## src/rtl/traffic_pkg.sv

```systemverilog
// Shared phase codes, timer state encoding and default counter width for the
// traffic phase timer.
package traffic_pkg;

  localparam int unsigned DW_W_DEF = 8;

  localparam logic [2:0] PH_INIT = 3'd0;
  localparam logic [2:0] PH_P1   = 3'd1;
  localparam logic [2:0] PH_P2   = 3'd2;
  localparam logic [2:0] PH_P3   = 3'd3;
  localparam logic [2:0] PH_P4   = 3'd4;

  typedef enum logic [2:0] {
    S_LOAD,
    S_COUNT,
    S_EXTEND,
    S_FIRE,
    S_WAIT
  } timer_state_e;

endpackage

```

## src/rtl/tick_prescaler.sv

```systemverilog
// Free-running clk divider producing a 1-clk tick every PRESCALE cycles;
// clr restarts the count at zero and masks the tick in that cycle.
module tick_prescaler #(
  parameter int unsigned PRESCALE = 50_000_000
) (
  input  logic clk,
  input  logic rst,
  input  logic clr,
  output logic tick
);

  localparam int unsigned CW = $clog2(PRESCALE);
  localparam logic [CW-1:0] LAST = CW'(PRESCALE - 1);

  logic [CW-1:0] cnt_q, cnt_d;

  always_comb begin
    cnt_d = cnt_q;
    if (clr || cnt_q == LAST) cnt_d = '0;
    else                      cnt_d = cnt_q + CW'(1);
    tick = !clr && (cnt_q == LAST);
  end

  always_ff @(posedge clk) begin
    if (rst) cnt_q <= '0;
    else     cnt_q <= cnt_d;
  end

endmodule

```

## src/rtl/traffic_phase_timer.sv

```systemverilog
// Per-phase dwell timer feeding the light-sequencing FSM's step enable, with
// actuated main-road green. Optional pedestrian extension under PED_REQ_EN.
module traffic_phase_timer
  import traffic_pkg::*;
#(
  parameter int unsigned PRESCALE  = 50_000_000,
  parameter int unsigned DW_W      = DW_W_DEF,
  parameter int unsigned DW_P1     = 20,
  parameter int unsigned MAX_MAIN  = 60,
  parameter int unsigned DW_P2     = 4,
  parameter int unsigned DW_P3     = 15,
  parameter int unsigned DW_P4     = 4,
  parameter int unsigned STALL_CYC = 4
`ifdef PED_REQ_EN
  ,
  parameter int unsigned PED_EXTRA = 5
`endif
) (
  input  logic            clk,
  input  logic            rst,
  input  logic [2:0]      phase,
  input  logic            side_req,
`ifdef PED_REQ_EN
  input  logic            ped_req,
`endif
  output logic            advance,
  output logic            sec_tick,
  output logic [DW_W-1:0] remaining,
  output logic            req_pending,
  output logic            stall
);

  localparam logic [DW_W-1:0] EXT_LOAD   = DW_W'(MAX_MAIN - DW_P1);
  localparam int unsigned     WCW        = $clog2(STALL_CYC + 1);
  localparam logic [WCW-1:0]  STALL_LAST = WCW'(STALL_CYC - 1);

  timer_state_e    state_q, state_d;
  logic [DW_W-1:0] remaining_q, remaining_d;
  logic [2:0]      phase_q, phase_d;
  logic [2:0]      phase_prev_q, phase_prev_d;
  logic [1:0]      side_sync_q, side_sync_d;
  logic            req_pending_q, req_pending_d;
  logic            stall_q, stall_d;
  logic [WCW-1:0]  wait_cnt_q, wait_cnt_d;
  logic [DW_W-1:0] load_val;
  logic            tick;
  logic            presc_clr;
  logic            enter_p3;

  assign presc_clr = (state_q == S_LOAD);

  tick_prescaler #(
    .PRESCALE(PRESCALE)
  ) u_prescaler (
    .clk (clk),
    .rst (rst),
    .clr (presc_clr),
    .tick(tick)
  );

`ifdef PED_REQ_EN
  localparam longint unsigned DW_SAT      = (64'd1 << DW_W) - 64'd1;
  localparam longint unsigned P3_PED_SUM  = 64'(DW_P3) + 64'(PED_EXTRA);
  localparam logic [DW_W-1:0] P3_PED_LOAD = DW_W'((P3_PED_SUM > DW_SAT) ? DW_SAT : P3_PED_SUM);

  logic [1:0] ped_sync_q, ped_sync_d;
  logic       ped_pending_q, ped_pending_d;

  always_comb begin
    ped_sync_d    = {ped_sync_q[0], ped_req};
    ped_pending_d = ped_pending_q;
    // Consuming the extension in the phase-3 load beats a same-cycle press.
    if (state_q == S_LOAD && phase == PH_P3 && ped_pending_q) ped_pending_d = 1'b0;
    else if (ped_sync_q[1])                                   ped_pending_d = 1'b1;
  end

  always_ff @(posedge clk) begin
    if (rst) begin
      ped_sync_q    <= '0;
      ped_pending_q <= 1'b0;
    end else begin
      ped_sync_q    <= ped_sync_d;
      ped_pending_q <= ped_pending_d;
    end
  end
`endif

  always_comb begin
    load_val = '0;
    case (phase)
      PH_INIT: load_val = '0;
      PH_P1:   load_val = DW_W'(DW_P1);
      PH_P2:   load_val = DW_W'(DW_P2);
`ifdef PED_REQ_EN
      PH_P3:   load_val = ped_pending_q ? P3_PED_LOAD : DW_W'(DW_P3);
`else
      PH_P3:   load_val = DW_W'(DW_P3);
`endif
      PH_P4:   load_val = DW_W'(DW_P4);
      default: load_val = '0;
    endcase
  end

  always_comb begin
    state_d      = state_q;
    remaining_d  = remaining_q;
    phase_d      = phase_q;
    stall_d      = stall_q;
    wait_cnt_d   = wait_cnt_q;
    phase_prev_d = phase;
    side_sync_d  = {side_sync_q[0], side_req};

    case (state_q)
      S_LOAD: begin
        remaining_d = load_val;
        phase_d     = phase;
        state_d     = S_COUNT;
      end
      S_COUNT: begin
        if (phase != phase_q) begin
          state_d = S_LOAD;
        end else if (phase <= PH_P4) begin
          if (remaining_q == '0) begin
            if (phase == PH_P1 && !req_pending_q) begin
              state_d     = S_EXTEND;
              remaining_d = EXT_LOAD;
            end else begin
              state_d = S_FIRE;
            end
          end else if (tick) begin
            remaining_d = remaining_q - DW_W'(1);
          end
        end
      end
      S_EXTEND: begin
        if (phase != phase_q)                          state_d = S_LOAD;
        else if (req_pending_q || remaining_q == '0)   state_d = S_FIRE;
        else if (tick)                                 remaining_d = remaining_q - DW_W'(1);
      end
      S_FIRE: begin
        phase_d    = phase;
        wait_cnt_d = '0;
        state_d    = S_WAIT;
      end
      S_WAIT: begin
        if (phase != phase_q) begin
          state_d = S_LOAD;
          stall_d = 1'b0;
        end else if (wait_cnt_q == STALL_LAST) begin
          stall_d = 1'b1;
        end else begin
          wait_cnt_d = wait_cnt_q + WCW'(1);
        end
      end
      default: state_d = S_LOAD;
    endcase
  end

  always_comb begin
    enter_p3      = (phase == PH_P3) && (phase_prev_q != PH_P3);
    req_pending_d = req_pending_q;
    if (enter_p3)                             req_pending_d = 1'b0;
    else if (side_sync_q[1] && phase != PH_P3) req_pending_d = 1'b1;
  end

  always_ff @(posedge clk) begin
    if (rst) begin
      state_q       <= S_LOAD;
      remaining_q   <= '0;
      phase_q       <= phase;
      phase_prev_q  <= phase;
      side_sync_q   <= '0;
      req_pending_q <= 1'b0;
      stall_q       <= 1'b0;
      wait_cnt_q    <= '0;
    end else begin
      state_q       <= state_d;
      remaining_q   <= remaining_d;
      phase_q       <= phase_d;
      phase_prev_q  <= phase_prev_d;
      side_sync_q   <= side_sync_d;
      req_pending_q <= req_pending_d;
      stall_q       <= stall_d;
      wait_cnt_q    <= wait_cnt_d;
    end
  end

  assign advance     = (state_q == S_FIRE);
  assign sec_tick    = tick;
  assign remaining   = remaining_q;
  assign req_pending = req_pending_q;
  assign stall       = stall_q;

endmodule

```

## config.mk

```make
export PLATFORM = ihp-sg13g2
export DESIGN_NAME = traffic_phase_timer
export DESIGN_NICKNAME = d
export VERILOG_FILES = /design/src/rtl/traffic_pkg.sv /design/src/rtl/tick_prescaler.sv /design/src/rtl/traffic_phase_timer.sv
export SDC_FILE = /design/constraint.sdc
export NUM_CORES = 1
export LEC_CHECK = 0
export BUFFER_PORTS_ARGS = -buffer_cell sg13g2_buf_1
export CAP_MARGIN = 20
export CORE_MARGIN = 20
export CORE_UTILIZATION = 40
export CTS_BUF_LIST = sg13g2_buf_8
export DETAILED_ROUTE_END_ITERATION = 7
export PLACE_DENSITY = 0.64
export SLEW_MARGIN = 20
export SYNTH_ARGS = -nofsm -noshare
export SYNTH_HDL_FRONTEND = slang
export SYNTH_SLANG_ARGS = --single-unit
```

## constraint.sdc

```tcl
create_clock -name clk -period 1.5 [get_ports clk]
set_input_delay 0.3 -clock clk [delete_from_list [all_inputs] [get_ports clk]]
set_output_delay 0.3 -clock clk [all_outputs]
set_load 0.005 [all_outputs]
```

==> results of run 1 <==
## final timing paths
| check | cells after the start | slack, ps | endpoint | from |
|---|---|---|---|---|
| worst max-delay path | 7 | 80 | sec_tick | u_prescaler.cnt_q[0]$_SDFF_PP0_ |
| worst min-delay path | 1 | 270 | side_sync_q[1]$_SDFF_PP0_ | side_sync_q[0]$_SDFF_PP0_ |
| worst max register to register | 10 | 90 | remaining[6]$_SDFFE_PP0P_ | u_prescaler.cnt_q[0]$_SDFF_PP0_ |
| worst min register to register | 1 | 270 | side_sync_q[1]$_SDFF_PP0_ | side_sync_q[0]$_SDFF_PP0_ |
## cell type report
| cell class | count | area share, % |
|---|---|---|
| Timing Repair Buffer | 45 | 5.92 |
| Inverter | 13 | 1.27 |
| Multi-Input combinational cell | 225 | 39.5 |
| Clock buffer | 9 | 3.70 |
| Tie cell | 50 | 6.33 |
| Clock inverter | 6 | 0.570 |
| Sequential cell | 50 | 42.7 |
## metrics by stage
step	hold WS, ps	setup WS [ps]	total power [uW]	instances	setup TNS [ps]
after floorplan	246	119	2110	348	0
after global placement	248	54.6	2190	379	0
after detailed placement	261	68.1	2190	379	0
after CTS	266	51.2	2990	397	0
after global routing	264	-23.7	3080	398	-25.3
final	265	79.3	2960	398	0
## kinds of logic after synthesis
kind of cell,Yosys count,synth area share (%)
AO/OA/AOI/OAI,45,9.36
XOR/XNOR,28,8.39
buffers and inverters,23,3.03
flip-flops,50,50.5
multiplexers,5,1.87
other,1,0.150
AND/OR/NAND/NOR,147,26.7
## layer usage
layer   global-route usage [%]  vias up
Metal4                       0        0
Metal5                       0        -
Metal3                    7.53       29
Metal2                    12.3      905
Metal1                       -     1200
## flip-flops by register name, indices dropped and copies added (netlist names)
name / count
stall: 1
phase_prev_q: 3
side_sync_q: 2
phase_q: 3
wait_cnt_q: 3
req_pending: 1
u_prescaler.cnt_q: 26
state_q: 3
remaining: 8
## cell usage in the layout, fill, tap and decap left out, drive strengths merged, types with 3 or more instances in the layout
master  count
nor3       13
nor2       45
tiehi      50
and4        3
dfrbpq     50
nand4      10
a21oi      18
nor4        5
inv        19
and2        5
nand2      26
nand2b      9
nand3      13
o21ai      16
buf        54
xnor2      11
nor2b       6
mux2        5
a21o        9
xor2       17
or2         5
## repair_timing
item | CTS | global route
setup buffers | 3 | 1
setup endpoints to repair | 1 | 17
pin swaps | 3 | 3
resized for setup | 1 | 5
hold buffers | 0 | 0
## where the power goes
part / switching [uW] / internal (uW)
clock: 336 / 453
sequential: 22.7 / 1850
combinational: 188 / 109
==> impl_metrics.ini, run 1 <==
[status]
outcome = completed

[finish]
nFillCells = 693
regArea_um2 = 2450
drive_above_1_share_pct = 5.78
fin_nets = 400
postLayoutCoreUtil_pct = 49.5
syn2layout_area_growth_pct = 18.3
multiInputGateArea_um2 = 2260
antennaDiodeCount = 0
final_area_um2 = 5730

[die]
row_count = 28
die_h_um = 150
tap_cells = 0
die-area_um2 = 22500
core_region_area_um2 = 11600
die_x_um = 150
start_util_pct = 41.8
boundaryPins = 18

[clocking]
numCtsBuffers = 9
clkTransAtPathRegs_ps = 30
worstSkewPairLatency_ps = 180
max-clock-path-buffers = 2
cts_max_level = 3
cts_root_buf = buf_8
cts_tree = built
cts.sinks = 50

[synth]
ys.warnings.count = 1
ys.flop_type = dfrbpq_1
synthMostInstantiatedCell = dfrbpq_1
synth_cell_types = 33
ys_top_cells_by_area = dfrbpq_1, nor2_1, xor2_1
syn_area_um2 = 4850
postSynthCellCount = 299
syn_area_per_cell_um2 = 16.2
ys_seq_area_share_pct = 50.5
yosysTopAreaCellShare_pct = 50.5
ys_ff_latch = 50
synth_commonest_cells = dfrbpq_1, nor2_1, nand2_1
synth_area_leader_cell = dfrbpq_1

[setup_path]
required_ps = 1200
critPathTopFamily = simple AND/OR/NAND/NOR gates
critPathMaxStageDelay_ps = 180
crit_arrival_ps = 1120
worst-setup-path-type = reg -> out
slowest_stage = dfrbpq_1
cp_cell_sequence = buf_2 > nand4_1 > buf_2 > nor4_2 > nand3_1 > inv_2 > buf_1
startpoint_type = register
cp-end-kind = primary output
crit_fanout = 5
crit_path_frequent_cell = buf_2
path_buf_inv = 4

[timing]
finalCritPeriodShare_pct = 94.7
drv_fanout = 0
slew_headroom_pct = 89.7
layout_min_cycle_time_ps = 1420
clock_skew_ps = 2.59
maxSlewViolCount = 0
worstMarginPinSlew_ps = 257
fmax_ghz = 0.704
setup_violations = 0
hold_viol_final = 0

[drt]
drt-initial-drc-count = 69
drtPass1Iterations = 4
wl_metal2_um = 4040
wl_um = 7390
ant_nets = 0
dr_wl_metal4_um = 170
wire_per_inst_um = 18.6
drc_errors = 0
dr_wl_metal3_um = 3180
vias = 2134
routed_via_density = 5.36
top_layer_used = Metal4

[pwr]
powerDensity_nw_per_um2 = 517
vdd_ir_drop_max_mv = 7.68
power.leakage_uw = 0.384

[worst_hold_path]
hold_path.class = reg -> reg

[grt]
antenna_found_initial = 0
grt_overflow = 0
grt_max_degree = 9
grt_first_pass_wirelength_um = 12300
grt.total_usage_pct = 4.82
first_global_vias = 2194

[place]
dp_hpwl_um = 5530
numPortBuffers = 17
placed_area_um2 = 5430
place.gp.congestion = 0.453

[job]
maxCapViolCount = 0
Power figures use the tool's default switching activity.
==> inputs of run 2 (changes only) <==
--- a/config.mk
+++ b/config.mk
@@ -8,10 +8,10 @@
 export BUFFER_PORTS_ARGS = -buffer_cell sg13g2_buf_1
 export CAP_MARGIN = 20
 export CORE_MARGIN = 20
-export CORE_UTILIZATION = 40
+export CORE_UTILIZATION = 55
 export CTS_BUF_LIST = sg13g2_buf_8
 export DETAILED_ROUTE_END_ITERATION = 7
-export PLACE_DENSITY = 0.64
+export PLACE_DENSITY = 0.83
 export SLEW_MARGIN = 20
 export SYNTH_ARGS = -nofsm -noshare
 export SYNTH_HDL_FRONTEND = slang
==> run 2 against run 1 <==
Routed wire length rose by 7.9%. Flip-flop and latch count did not move. Final cell count rose by 1.0%. Clock power barely moved. Clock skew rose by 0.52 ps. Count of clock-buffer cells in the layout did not move. Fmax fell by 1.7%. Global-route usage rose by 1.5 points. Critical path type is now reg -> reg. Largest cell class unchanged.
==> impl_metrics.ini, run 2 (synthesis gave the netlist of run 1 again) <==
[status]
outcome = completed

[finish]
layout_commonest_cell = tiehi
antennaDiodeCount = 0
drive_above_1_share_pct = 6.22
layout_common_cells = tiehi, dfrbpq_1, nor2_1
top_register = u_prescaler.cnt_q
syn2layout_area_growth_pct = 19.3
largest_reg_flops = 26
final_area_um2 = 5780
fin_nets = 404

[pwr]
powerDensity_nw_per_um2 = 513
clockPowerShare_pct = 26.6
power.leakage_uw = 0.195
vdd_ir_drop_max_mv = 3.45
netSwitchingPower_uw = 551
intPower_uw = 2420
p_seq_share_pct = 63.2
power_frac_comb_pct = 10.1
swShare_pct = 18.6

[die]
boundaryPins = 18
start_util_pct = 57.1
die-area_um2 = 17900
row_count = 24
die_h_um = 134
die_x_um = 134
core_region_area_um2 = 8490
tap_cells = 0

[drt]
vias = 2300
drtPass1Iterations = 4
routed_via_density = 5.72
drt-initial-drc-count = 185
drc_errors = 0
wl_um = 7980
ant_nets = 0
wire_per_inst_um = 19.8

[timing]
clock_skew_ps = 3.10
fmax_ghz = 0.692
drv_fanout = 0
hold_viol_final = 0
finalCritPeriodShare_pct = 96.3
setup_violations = 0
worstMarginPinSlew_ps = 239
layout_min_cycle_time_ps = 1440
slew_headroom_pct = 90.5
rsz0062_at_grt = yes
maxSlewViolCount = 0
whs_ps = 259

[place]
dp_hpwl_um = 5840
numPortBuffers = 17
place.gp.congestion = 0.458
placed_area_um2 = 5400

[grt]
grt.total_usage_pct = 6.28
grt_first_pass_wirelength_um = 12800
grt_overflow = 0
first_global_vias = 2224
grt_max_degree = 9
antenna_found_initial = 0

[clocking]
cts_max_level = 3
cts_root_buf = buf_8
numCtsBuffers = 9
cts.sinks = 50
clkTransAtPathRegs_ps = 30
cts_tree = built
max-clock-path-buffers = 2
worstSkewPairLatency_ps = 170

[setup_path]
rrSetupSlack_ps = 60
worst-setup-path-type = reg -> reg
critPathMaxStageDelay_ps = 240
reg2reg_from = u_prescaler.cnt_q[20]$_SDFF_PP0_
startpoint_type = register
r2r-end = remaining[2]$_SDFFE_PP0P_
cp_cell_sequence = and4_1 > and4_1 > nand3_1 > buf_1 > buf_1 > o21ai_1 > a21oi_1 > a21o_1
required_ps = 1560
crit_arrival_ps = 1500
reg2regPathDepth = 8
cp-end-kind = register
slowest_stage = dfrbpq_1
crit_fanout = 5

[job]
maxCapViolCount = 0

[worst_hold_path]
hold_path.class = reg -> reg
hold_path_depth = 1
min_to = side_sync_q[1]$_SDFF_PP0_
min-delay-start = side_sync_q[0]$_SDFF_PP0_
run 2: through the flow:
step                      total power, uW  util, %  setup TNS, ps  setup WS (ps)  cells
after global routing                 3060     68.1          -10.4          -10.4    402
after detailed placement             2190     63.5              0           24.2    375
after CTS                            2970     66.9              0           17.0    395
after floorplan                      2110        -              0            119    348
after global placement               2180     63.5              0           48.2    375
final                                2970     68.1              0           55.4    402
run 2: worst max-delay path by stage:
stage / start / to / slack (ps) / cells past startpoint
after floorplan: u_prescaler.cnt_q[0]$_SDFF_PP0_ / u_prescaler.cnt_q[23]$_SDFF_PP0_ / 120 / 6
final: u_prescaler.cnt_q[20]$_SDFF_PP0_ / remaining[2]$_SDFFE_PP0P_ / 60 / 8
after detailed placement: phase[0] / remaining[2]$_SDFFE_PP0P_ / 20 / 8
after CTS: u_prescaler.cnt_q[0]$_SDFF_PP0_ / remaining[2]$_SDFFE_PP0P_ / 20 / 9
after global routing: u_prescaler.cnt_q[20]$_SDFF_PP0_ / remaining[2]$_SDFFE_PP0P_ / -10 / 8
after global placement: phase[0] / remaining[0]$_SDFFE_PP0P_ / 50 / 8
run 2: area by class of cell:
class / count / area (um^2)
fillers: 412 / 2710
flip-flops and latches: 50 / 2450
multi-input cells: 225 / 2280
repair buffers: 49 / 372
tie cells: 50 / 363
clock buffers: 9 / 212
inverters: 13 / 72.6
clock inverters: 6 / 32.7
run 2: power by group through the flow:
stage	Clock (uW)	Combinational (uW)	Sequential [uW]
final	790	301	1880
after global routing	844	338	1880
after global placement	0	286	1890
after detailed placement	0	293	1890
after floorplan	0	219	1890
after CTS	801	295	1880
run 2: critical path, delay by kind of cell (launching register included):
family / cells / cell delay (ps)
AOI/OAI and AO/OA: 3 / 350
buffers and inverters: 2 / 210
DFF: 1 / 240
and+or+nand+nor: 3 / 530
run 2: metal layers:
layer / wire, um / vias up / share of wire (%) / GRT usage (%)
Metal5: 0 / - / 0 / 0
Metal4: 375 / 0 / 4.7 / 0.161
Metal3: 3370 / 57 / 42 / 9.01
Metal2: 4230 / 1040 / 53 / 17.0
Metal1: - / 1203 / - / -
run 2: timing repair:
| item | CTS | global route |
|---|---|---|
| endpoints found under the setup margin | 2 | 25 |
| cloned | 0 | 0 |
| setup buffers | 5 | 7 |
| pin swaps | 3 | 9 |
| hold buffers | 0 | 0 |
| hold endpoints to repair | 0 | 0 |
| resized for setup | 0 | 8 |
==> inputs of run 3 (changes only) <==
--- a/config.mk
+++ b/config.mk
@@ -11,8 +11,10 @@
 export CORE_UTILIZATION = 55
 export CTS_BUF_LIST = sg13g2_buf_8
 export DETAILED_ROUTE_END_ITERATION = 7
+export GPL_TIMING_DRIVEN = 1
+export MAX_ROUTING_LAYER = Metal4
 export PLACE_DENSITY = 0.83
-export SLEW_MARGIN = 20
+export SLEW_MARGIN = 10
 export SYNTH_ARGS = -nofsm -noshare
 export SYNTH_HDL_FRONTEND = slang
 export SYNTH_SLANG_ARGS = --single-unit
==> run 3 against run 2 <==
Flip-flop and latch count did not move. Critical path depth did not move. Non-clock buffer count did not move. Highest routed layer unchanged. Largest power group unchanged. Routed wire length barely moved. Largest cell class unchanged. Count of clock-buffer cells in the layout did not move. Worst setup slack improved by 3.7 ps. Die area did not move. Power barely moved. Sequential share of layout area did not move. Register-to-register slack barely moved.
==> impl_metrics.ini, run 3 (synthesis gave the netlist of run 1 again) <==
[timing]
finalCritPeriodShare_pct = 96.1
slew_headroom_pct = 90.5
hold_viol_final = 0
rsz0062_at_grt = yes
drv_fanout = 0
clock_skew_ps = 1.87
setup_violations = 0
fmax_ghz = 0.694
layout_setup_ws_ps = 59.1
maxSlewViolCount = 0
layout_min_cycle_time_ps = 1440
worstMarginPinSlew_ps = 238

[worst_hold_path]
hold_path.class = reg -> reg
min_to = side_sync_q[1]$_SDFF_PP0_
min-delay-start = side_sync_q[0]$_SDFF_PP0_
hold_path_depth = 1

[grt]
antenna_found_initial = 0
first_global_vias = 2251
grt_max_degree = 9
grt_first_pass_wirelength_um = 12800
metal2_usage_pct = 16.9
grt_overflow = 0
grt_use_metal4_pct = 0.161
busiest_layer = Metal2
metal3_usage_pct = 9.03
grt.total_usage_pct = 8.73

[setup_path]
reg2reg_from = u_prescaler.cnt_q[20]$_SDFF_PP0_
crit_fanout = 5
reg2regPathDepth = 8
rrSetupSlack_ps = 60
worst-setup-path-type = reg -> reg
r2r-end = remaining[2]$_SDFFE_PP0P_
crit_arrival_ps = 1500
cp-end-kind = register
required_ps = 1560
startpoint_type = register

[drt]
drtPass1Iterations = 4
routed_via_density = 5.67
drc_errors = 0
drt-initial-drc-count = 122
wl_metal2_um = 4330
wl_um = 7980
vias = 2281
ant_nets = 0
dr_wl_metal4_um = 294
wire_per_inst_um = 19.9
dr_wl_metal3_um = 3360

[finish]
fin_nets = 404
antennaDiodeCount = 0
multiInputGateArea_um2 = 2280
syn2layout_area_growth_pct = 19.3
largest_reg_flops = 26
layout_common_cells = tiehi, dfrbpq_1, nor2_1
layout_commonest_cell = tiehi
top_register = u_prescaler.cnt_q
regArea_um2 = 2450
final_area_um2 = 5780
drive_above_1_share_pct = 6.22
nFillCells = 412

[place]
place_ws_ps = 24.2
placed_area_um2 = 5400
numPortBuffers = 17
place.gp.congestion = 0.560
dp_hpwl_um = 5840

[pwr]
p_total_uw = 2970
powerDensity_nw_per_um2 = 513
power.leakage_uw = 0.195
vdd_ir_drop_max_mv = 3.44

[clocking]
max-clock-path-buffers = 2
cts.sinks = 50
cts_hold_buf = 0
cts_tree = built
clkTransAtPathRegs_ps = 30
numCtsBuffers = 9
cts_root_buf = buf_8
cts_max_level = 3
worstSkewPairLatency_ps = 170

[die]
start_util_pct = 57.1
core_region_area_um2 = 8490
die-area_um2 = 17900
tap_cells = 0
die_x_um = 134
boundaryPins = 18
row_count = 24
die_h_um = 134

[status]
outcome = completed

[job]
maxCapViolCount = 0
[run 3: worst max-delay path: stages (launching register included)]
cell	delay, ps
dfrbpq_1	240
and4_1	190
and4_1	200
nand3_1	140
buf_1	100
buf_1	110
o21ai_1	130
a21oi_1	100
a21o_1	120
[run 3: cell type report]
class	count	share of cell area (%)
clock inverters	6	0.565
repair buffers	49	6.43
multi-input cells	225	39.4
tie cells	50	6.28
flip-flops and latches	50	42.4
inverters	13	1.26
clock buffers	9	3.67
[run 3: how the worst max path moves through the flow]
stage	startpoint	end	slack (ps)	cells past startpoint
global route	u_prescaler.cnt_q[20]$_SDFF_PP0_	remaining[2]$_SDFFE_PP0P_	-10	8
floorplan	u_prescaler.cnt_q[0]$_SDFF_PP0_	u_prescaler.cnt_q[23]$_SDFF_PP0_	120	6
CTS	u_prescaler.cnt_q[0]$_SDFF_PP0_	remaining[2]$_SDFFE_PP0P_	20	9
finish	u_prescaler.cnt_q[20]$_SDFF_PP0_	remaining[2]$_SDFFE_PP0P_	60	8
global placement	phase[0]	remaining[0]$_SDFFE_PP0P_	50	8
detailed placement	phase[0]	remaining[2]$_SDFFE_PP0P_	20	8
[run 3: per-layer routing]
metal	vias to the layer above	share of wire, %
Metal1	1203	-
Metal2	1029	54
Metal3	49	42
Metal4	0	3.7
Metal5	-	0
[run 3: what timing repair did]
action | 4_1_cts | 5_1_grt
pin swaps | 3 | 9
endpoints found under the setup margin | 2 | 25
setup buffers | 5 | 7
resized for setup | 0 | 8
[run 3: per-stage QoR]
stage	hold slack (ps)	setup TNS, ps	cells	utilization [%]
final	260	0	402	68.1
after CTS	262	0	395	66.9
after detailed placement	254	0	375	63.5
after global routing	270	-10.4	402	68.1
after global placement	248	0	375	63.5
after floorplan	246	0	348	-
[run 3: power breakdown]
group / internal, uW / total, uW / switching [uW]
Clock: 454 / 789 / 335
Sequential: 1850 / 1880 / 23.1
Combinational: 108 / 302 / 193
Total: 2420 / 2970 / 552
